===== config.mk =====
export PLATFORM = asap7
export DESIGN_NAME = tdc_capture
export DESIGN_NICKNAME = d
export VERILOG_FILES = /design/src/rtl/tdc_pkg.sv /design/src/rtl/tdc_popcount.sv /design/src/rtl/tdc_capture.sv
export SDC_FILE = /design/constraint.sdc
export NUM_CORES = 1
export LEC_CHECK = 0
export BUFFER_PORTS_ARGS = -buffer_cell BUFx2_ASAP7_75t_R
export CORE_ASPECT_RATIO = 1.75
export CORE_MARGIN = 1
export CORE_UTILIZATION = 50
export CORNER = BC
export CTS_CLUSTER_DIAMETER = 20
export DETAILED_ROUTE_END_ITERATION = 16
export MAX_ROUTING_LAYER = M5
export PLACE_DENSITY = 0.71
export SETUP_SLACK_MARGIN = 20.0
export SKIP_LAST_GASP = 1
export SLEW_MARGIN = 20
export SYNTH_ARGS = -nofsm -noshare
export SYNTH_HDL_FRONTEND = slang
export SYNTH_SLANG_ARGS = --single-unit

===== constraint.sdc =====
# times in ps, capacitances in fF
create_clock -name clk -period 2330 [get_ports clk]
set_input_delay 466 -clock clk [delete_from_list [all_inputs] [get_ports clk]]
set_output_delay 466 -clock clk [all_outputs]
set_load 1 [all_outputs]

===== src/rtl/tdc_pkg.sv =====
// tdc_pkg: shared TDC constants, fine-width helper and timestamp layout.
//   TDC_N        default CARRY4 block count (also used by the pulse generator)
//   TDC_TAP_W    taps in the sampled chain
//   TDC_FINE_W   width able to hold a tap count of 0..TDC_TAP_W
//   tdc_ts_t     packed {coarse, fine} timestamp at default widths
package tdc_pkg;
    localparam int TDC_N = 32;
    localparam int TDC_TAP_W = 4 * TDC_N;
    localparam int TDC_COARSE_W = 24;
    localparam int TDC_DROP_W = 8;

    function automatic int tdc_clog2(input int v);
        int r;
        for (r = 0; (1 << r) < v; r++) begin
        end
        return r;
    endfunction

    localparam int TDC_FINE_W = tdc_clog2(TDC_TAP_W + 1);

    typedef struct packed {
        logic [TDC_COARSE_W-1:0] coarse;
        logic [TDC_FINE_W-1:0]   fine;
    } tdc_ts_t;
endpackage


===== src/rtl/tdc_popcount.sv =====
// tdc_popcount: combinational count of ones across the sampled tap vector.
//   taps   in  TAP_W   sampled thermometer (bubbles allowed)
//   count  out FINE_W  number of set taps, 0..TAP_W
module tdc_popcount
    import tdc_pkg::*;
#(
    parameter int TAP_W  = TDC_TAP_W,
    parameter int FINE_W = tdc_clog2(TAP_W + 1)
) (
    input  logic [TAP_W-1:0]  taps,
    output logic [FINE_W-1:0] count
);
    always_comb begin
        count = '0;
        for (int i = 0; i < TAP_W; i++)
            count = count + FINE_W'(taps[i]);
    end
endmodule


===== src/rtl/tdc_capture.sv =====
// tdc_capture: samples the carry-chain taps, detects hits and emits timestamps.
//   clk, rst   sampling clock, synchronous active-high reset
//   taps       raw chain outputs (asynchronous), tap 0 nearest chain input
//   arm        enables hit detection
//   ts_valid/ts_ready/ts_fine/ts_coarse  single-entry timestamp output port
//   ts_drop    one-cycle pulse when a hit is lost to a full, stalled output
//   drop_cnt   saturating count of lost hits
module tdc_capture
    import tdc_pkg::*;
#(
    parameter int N        = TDC_N,
    parameter int COARSE_W = TDC_COARSE_W,
    parameter int DROP_W   = TDC_DROP_W
) (
    input  logic                              clk,
    input  logic                              rst,
    input  logic [4*N-1:0]                    taps,
    input  logic                              arm,
    output logic                              ts_valid,
    input  logic                              ts_ready,
    output logic [tdc_clog2(4*N+1)-1:0]       ts_fine,
    output logic [COARSE_W-1:0]               ts_coarse,
    output logic                              ts_drop,
    output logic [DROP_W-1:0]                 drop_cnt
);
    localparam int TAP_W  = 4 * N;
    localparam int FINE_W = tdc_clog2(TAP_W + 1);

    // s0 is the metastability stage; only s1 is ever decoded.
    logic [TAP_W-1:0]    s0, s1;
    logic [COARSE_W-1:0] cnt, c0, c1;
    logic                tap0_prev;
    logic [FINE_W-1:0]   fine;
    logic                hit, load, drop;

    tdc_popcount #(.TAP_W(TAP_W), .FINE_W(FINE_W)) u_pop (
        .taps  (s1),
        .count (fine)
    );

    // c1 tracks s1 so the coarse stamp matches the edge that captured the taps.
    assign hit  = arm && s1[0] && !tap0_prev;
    assign load = hit && (!ts_valid || ts_ready);
    assign drop = hit && ts_valid && !ts_ready;

    always_ff @(posedge clk) begin
        if (rst) begin
            s0        <= '0;
            s1        <= '0;
            tap0_prev <= 1'b0;
            cnt       <= '0;
            c0        <= '0;
            c1        <= '0;
            ts_valid  <= 1'b0;
            ts_fine   <= '0;
            ts_coarse <= '0;
            ts_drop   <= 1'b0;
            drop_cnt  <= '0;
        end else begin
            s0        <= taps;
            s1        <= s0;
            tap0_prev <= s1[0];
            cnt       <= cnt + COARSE_W'(1);
            c0        <= cnt;
            c1        <= c0;
            ts_drop   <= drop;
            if (load) begin
                ts_valid  <= 1'b1;
                ts_fine   <= fine;
                ts_coarse <= c1;
            end else if (ts_ready) begin
                ts_valid <= 1'b0;
            end
            if (drop && drop_cnt != '1)
                drop_cnt <= drop_cnt + DROP_W'(1);
        end
    end
endmodule


==> impl_metrics.toml, run 1 <==
[sta]
setup_tns_ps = 0
finalSetupViolCount = 0
worst_pin_slew_ps = 230
clock.fmax_mhz = 1150
final.period_utilization_pct = 37.2
slew_violations = 0
hold_viol = 0
layout_setup_ws_ps = 1463
min_period_ps = 867
clock_skew_ps = 7.98
rsz0062_at_grt = "false"
hold_ws_ps = 27.6
max_slew_margin_pct = 28.0

[grt]
grt_max_degree = 106
grt_pass1_vias = 10100
grt_util_all_layers_pct = 10.4
grt_pass1_wl_um = 4970
gr-total-overflow = 0

[logic_synthesis]
synth.area.top_cells = "DFFHQNx1 (55%), FAx1 (12%), NOR2x1 (8.1%), AND2x2 (6.7%), INVx1 (4.7%)"
yosysUniqueCellTypes = 29
syn_inst = 1303
syn_area_um2 = 198
synth-compound-area-share_pct = 4.66
synth_xor_area_share_pct = 3.23
synth_comb_area_leader = "simple AND/OR/NAND/NOR gates"
syn_nets = 1548
synth_top_area_share_pct = 54.5
synth_adder_area_share_pct = 11.8
synth_seq_cells = 371
synth-simple-area-share_pct = 19.3
yosysWarningCount = 1
avgSynthCellArea_um2 = 0.152
yosysTopAreaCell = "DFFHQNx1"
ys_seq_area_share_pct = 54.5

[clock_network]
cts_buffers = 17
cts_tree = "done"
clk_latency_ps = 68
cts-htree-levels = 1
cts-root-buf = "BUFx8"
cts_setup_buffers = 0
clk_pin_slew_worst_paths_ps = 16
cts_max_path_buffers = 3
cts_resized = 0
hold_buffers = 0
cts.sinks = 371

[placed_design]
detailedPlace.worstSlack_ps = 1464
place_congestion = 0.639
hpwl_um = 2400
place_area_um2 = 213
io_buffers = 173

[worst_setup_path]
worstPathArrival_ps = 925
r2r_cells = 28
endpoint_kind = "register"
crit_path_start_kind = "register"
slowest_stage = "FAx1"
r2r_slack_ps = 1463
r2r_end = "ts_fine[6]"
worstReg2RegStart = "s1[0]"
cp_max_fo = 7
crit_required_ps = 2388
crit_path_frequent_cell = "FAx1"
cpPeakStageDelay_ps = 76
worst-setup-path-type = "reg2reg"

[final_layout]
multi_input_area_um2 = 77.2
finalInstanceArea_um2 = 220
nets = 1693
final_common_cell = "DFFHQNx1"
drive_gt1_share_pct = 31.3
nFillCells = 1859
area_delta_synth_final_pct = 11.0
diodes = 0
regArea_um2 = 108
layout_common_cells = "DFFHQNx1 (371), INVx1 (212), NOR2x1 (184)"

[routing]
vias = 9632
dr.pass1.iters = 4
wl_per_cell_um = 1.88
drc = 0
drt-initial-drc-count = 165
ant_nets = 0
viasPerCell = 5.83
wl_um = 3100

[min_path]
hold_depth = 1
hold_path.class = "reg2reg"
min_from = "s0[5]"
min_to = "s1[5]"

[flow_run]
max_cap_violations = 0

[floorplanning]
core_um2 = 393
die_x_um = 17.1
die_area_um2 = 484
io_pins = 174
start_util_pct = 50.5
die_h_um = 28.4
rows = 97

[outcome]
outcome = "finished clean"
-- cells by family after synthesis --
family                     count (synthesis)
and+or+nand+nor                          434
DFF                                      371
buffers and inverters                    263
adders and majority gates                115
AOI/OAI and AO/OA                         80
xor gates and xnor gates                  40
-- registers in the layout (all words and copies together), names as in the netlist --
name and count:
c1 24, ts_fine 8, c0 24, tap0_prev 1
s1 128, ts_valid 1, ts_coarse 24, drop_cnt 8
cnt 24, s0 128, ts_drop 1
-- layout make-up --
cell class,count,share of cell area (%)
Clock buffer,25,2.93
Clock inverter,4,0.172
Inverter,213,4.24
Multi-Input combinational cell,669,35.1
Sequential cell,371,49.1
Tap cell,194,2.57
Timing Repair Buffer,176,5.89
-- worst max-delay path, delay by kind of cell, from the launching register on --
kind                     cells  cell delay [ps]
AO/OA/AOI/OAI                4               72
XOR/XNOR                     1               31
adder cells (fa/ha/maj)     13              552
buffers and inverters        8              114
flip-flops                   1               50
AND/OR/NAND/NOR              2               37
-- worst max path at each step --
stage	from	endpoint	slack (ps)	cells after the start
2_1_floorplan	s1[0]	ts_fine[6]	1539	28
3_3_place_gp	s1[0]	ts_fine[6]	1480	28
3_5_place_dp	s1[0]	ts_fine[6]	1464	28
4_1_cts	s1[72]	ts_fine[6]	1463	25
5_1_grt	s1[0]	ts_fine[6]	1427	28
6_report	s1[0]	ts_fine[6]	1463	28
-- synthesized netlist by cell type --
cell type and instances:
AND4x1 1, DFFHQNx1 371, XNOR2x2 26, OAI22x1 1
OA21x2 8, OA211x2 36, MAJx2 2, OR5x1 4
XOR2x2 14, AOI221x1 1, AOI21x1 6, AO21x1 11
AO31x2 1, OR2x2 10, BUFx3 2, OAI21x1 13
OA33x2 1, NOR2x1 184, INVx1 213, AO221x1 1
NAND3x1 1, FAx1 113, AND2x2 152, AND3x1 20
BUFx2 48, AOI211x1 1, NAND2x1 41, OR4x1 6
OR3x1 15
-- stage by stage --
step / utilization (%) / cells
global placement: 54.3 / 1623
finish: 56.0 / 1652
floorplan: - / 1303
detailed placement: 54.3 / 1623
CTS: 56.0 / 1652
global route: 56.0 / 1652
-- layer usage --
metal  vias up  global-route usage [%]  wire, um
M7           -                       -         0
M6           0                       -         0
M5           0                    2.01       112
M4         101                    2.46       242
M3         356                    17.5      1650
M2        5266                    16.8      1100
M1        3909                       -         -
Power of run 1 is left out: the tool's default activity adds up to more than one toggle a clock period on the data nets, which glitch-free logic cannot reach.
==> run 2, diff against run 1 <==
- clock period: 2330 -> 839 ps (I/O delays scaled with it)
==> impl_metrics.toml, run 2 (synthesized netlist as in run 1, its figures left out) <==
[outcome]
outcome = "finished clean"

[sta]
clock_skew_ps = 10.4
final.period_utilization_pct = 95.7
setup_tns_ps = 0
hold_ws_ps = 28.6
clock.fmax_mhz = 1250
min_period_ps = 803
worst_pin_slew_ps = 231
slew_violations = 0
max_slew_margin_pct = 27.8
hold_viol = 0
finalSetupViolCount = 0
rsz0062_at_grt = "true"

[clock_network]
clk_latency_ps = 71
hold_buffers = 0
cts_buffers = 18
cts-htree-levels = 1
cts_tree = "done"
cts.sinks = 371
clk_pin_slew_worst_paths_ps = 17
cts-root-buf = "BUFx8"
cts_max_path_buffers = 3

[placed_design]
place_congestion = 0.648
hpwl_um = 2380
io_buffers = 173

[worst_setup_path]
crit_path_start_kind = "register"
endpoint_kind = "register"
worstPathArrival_ps = 860
crit_required_ps = 896
r2r_slack_ps = 36
cpPeakStageDelay_ps = 62
slowest_stage = "FAx1"
crit_path_frequent_cell = "FAx1"
cp_max_fo = 4
worst-setup-path-type = "reg2reg"

[routing]
drc = 0
viasPerCell = 5.82
drt-initial-drc-count = 220
wl_um = 3080
ant_nets = 0
drt-m2-wl_um = 1100
dr.pass1.iters = 4
m4_wirelength_um = 244
vias = 9718
dr_wl_m3_um = 1600
wl_per_cell_um = 1.84
topRoutingLayerUsed = "M5"

[floorplanning]
die_h_um = 28.4
die_x_um = 17.1
rows = 97
die_area_um2 = 484
core_um2 = 393
io_pins = 174
start_util_pct = 50.5

[final_layout]
nFillCells = 1878
area_delta_synth_final_pct = 12.3
nets = 1708
reg_top3 = "s0 (128), s1 (128)"
fin_util_pct = 56.7
layout_common_cells = "DFFHQNx1 (371), INVx1 (211), NOR2x1 (183)"
regArea_um2 = 108
final_common_cell = "DFFHQNx1"
diodes = 0
multi_input_area_um2 = 77.4
drive_gt1_share_pct = 32.2

[flow_run]
max_cap_violations = 0

[grt]
grt_max_degree = 106
grt_pass1_vias = 10100
grt_util_all_layers_pct = 10.3
gr-total-overflow = 0
grt_pass1_wl_um = 4940

[min_path]
hold_path.class = "reg2reg"
## run 2: metal layers
| metal | track usage, % | up-vias |
|---|---|---|
| M4 | 2.36 | 98 |
| M5 | 2.25 | 0 |
| M7 | - | - |
| M3 | 17.3 | 383 |
| M2 | 16.7 | 5295 |
| M6 | - | 0 |
| M1 | - | 3942 |
## run 2: critical path, delay by kind of cell (launching register included)
kind                     cells  cell delay (ps)
buffers and inverters        6               91
flip-flops                   1               42
adder cells (fa/ha/maj)     13              576
AO/OA/AOI/OAI                5               62
AND/OR/NAND/NOR              1               19
## run 2: area by class of cell
cell class                 count  share of cell area [%]
inverter                     213                    4.20
tap                          194                    2.54
timing repair buffer         190                    6.40
clock inverter                 4                   0.268
sequential                   371                    48.6
clock buffer                  28                    3.29
multi-input combinational    669                    34.7
## run 2: what timing repair did
item	4_1_cts	5_1_grt
setup buffers	6	3
pin swaps	15	18
resized for setup	1	2
setup endpoints to repair	3	4
## run 2: worst paths after layout
kind	cells past startpoint	end	startpoint
max	25	ts_fine[6]	s1[50]
min	1	c1[10]	c0[10]
max reg2reg	25	ts_fine[6]	s1[50]
min reg2reg	1	c1[10]	c0[10]
## run 2: through the flow
step	setup slack, ps	std cells	instance area [um^2]
after CTS	20.2	1666	222
after global routing	-12.4	1669	223
after global placement	-0.549	1628	214
after floorplan	48.2	1303	198
after detailed placement	-14.4	1628	214
final	35.9	1669	223
Power of run 2 is left out for the same reason.
==> run 3, diff against run 2 <==
- CORE_ASPECT_RATIO: 1.75 -> unset
==> impl_metrics.toml, run 3 (synthesized netlist as in run 1, its figures left out) <==
[floorplanning]
start_util_pct = 50.7
die_h_um = 21.9
io_pins = 174
core_um2 = 392
rows = 73
die_area_um2 = 480
die_x_um = 21.9

[sta]
slew_violations = 0
clock_skew_ps = 4.90
hold_viol = 0
rsz0062_at_grt = "true"
layout_setup_ws_ps = 50.5
finalSetupViolCount = 0
final.period_utilization_pct = 94.0
min_period_ps = 789
max_slew_margin_pct = 39.0
clock.fmax_mhz = 1270
worst_pin_slew_ps = 195

[routing]
drc = 0
ant_nets = 0
wl_um = 2760
vias = 9545
viasPerCell = 5.77
dr.pass1.iters = 4
wl_per_cell_um = 1.67
drt-initial-drc-count = 257

[clock_network]
cts_buffers = 41
cts.sinks = 371
hold_buffers = 0
cts-htree-levels = 2
cts_max_path_buffers = 3
clk_pin_slew_worst_paths_ps = 12
cts_tree = "done"
clk_latency_ps = 72
cts-root-buf = "BUFx4"

[flow_run]
max_cap_violations = 0

[placed_design]
place_congestion = 0.577
hpwl_um = 2090
detailedPlace.worstSlack_ps = -17.9
io_buffers = 173

[final_layout]
drive_gt1_share_pct = 33.7
final_common_cell = "DFFHQNx1"
reg_top3 = "s0 (128), s1 (128)"
area_delta_synth_final_pct = 13.0
layout_common_cells = "DFFHQNx1 (371), INVx1 (212), NOR2x1 (183)"
diodes = 0
nets = 1727

[grt]
grt_pass1_wl_um = 4640
grt_pass1_vias = 9941
grt_util_all_layers_pct = 9.59
grt_max_degree = 123
gr-total-overflow = 0

[worst_setup_path]
cp_max_fo = 4
slowest_stage = "FAx1"
cpPeakStageDelay_ps = 56
endpoint_kind = "register"
r2r_cells = 26
crit_path_start_kind = "register"
crit_family = "adder cells"
worstPathArrival_ps = 851
worstReg2RegStart = "s1[32]"
critPathBufInv = 7
r2r_slack_ps = 50
worst-setup-path-type = "reg2reg"
crit_path_frequent_cell = "FAx1"
r2r_end = "ts_fine[6]"
crit_required_ps = 902

[min_path]
hold_depth = 1
min_to = "s1[125]"
hold_path.class = "reg2reg"
min_from = "s0[125]"

[outcome]
outcome = "finished clean"
==> run 3: cell types whose count changed in the layout (fill, tap and decap cells not counted), sizes merged <==
cell     before  now
BUF         218  255
CKINVDC       1    0
INV         216  214
==> run 3: worst max-delay path by stage <==
stage,slack (ps),endpoint,cells after the start,start
global route,14,ts_fine[6],29,s1[1]
CTS,21,ts_fine[6],29,s1[0]
global placement,-3,ts_fine[6],28,s1[0]
floorplan,48,ts_fine[6],28,s1[0]
finish,50,ts_fine[6],26,s1[32]
detailed placement,-18,ts_fine[6],28,s1[0]
==> run 3: repair_timing <==
item,CTS,global route
setup endpoints to repair,3,4
setup buffers,4,3
pin swaps,5,20
gates resized for setup,0,1
==> run 3: layout make-up <==
class / instances / area [um^2]
flip-flops and latches: 371 / 108
fillers: 1930 / 167
clock inverters: 1 / 0.102
inverters: 213 / 9.35
clock buffers: 69 / 10.7
multi-input cells: 669 / 77.3
well taps: 146 / 4.26
repair buffers: 186 / 14.3
==> run 3: worst reg2reg max path: stages, from the launching register on <==
cell and delay [ps]:
DFFHQNx1 42, FAx1 44, INVx1 15, FAx1 51, FAx1 56, FAx1 48
INVx1 17, FAx1 39, INVx1 13, FAx1 41, INVx1 15, FAx1 37
INVx1 14, FAx1 38, INVx1 14, FAx1 43, FAx1 50, FAx1 36
FAx1 21, BUFx3 23, NOR2x2 9, OA211x2 24, AOI221x1 16, MAJx2 25
OAI21x1 12, AND3x1 19, OA21x2 16
==> run 3: metrics by stage <==
stage | area, um^2 | setup TNS (ps) | utilization [%] | hold slack [ps] | instances
detailed placement | 212 | -27.7 | 54.2 | 30.7 | 1576
floorplan | 198 | 0 | - | 29.9 | 1303
global route | 224 | 0 | 57.2 | 30.9 | 1655
CTS | 223 | 0 | 57.0 | 31.0 | 1650
global placement | 212 | -3.10 | 54.2 | 30.4 | 1576
finish | 224 | 0 | 57.2 | 29.7 | 1655
==> run 3: routing by layer <==
layer | track usage [%] | wire (um) | up-vias
M4 | 2.40 | 178 | 173
M3 | 14.1 | 1290 | 333
M2 | 16.7 | 1110 | 5043
M5 | 3.12 | 183 | 0
M6 | - | 0 | 0
M1 | - | - | 3996
M7 | - | 0 | -
Power of run 3 is left out for the same reason.
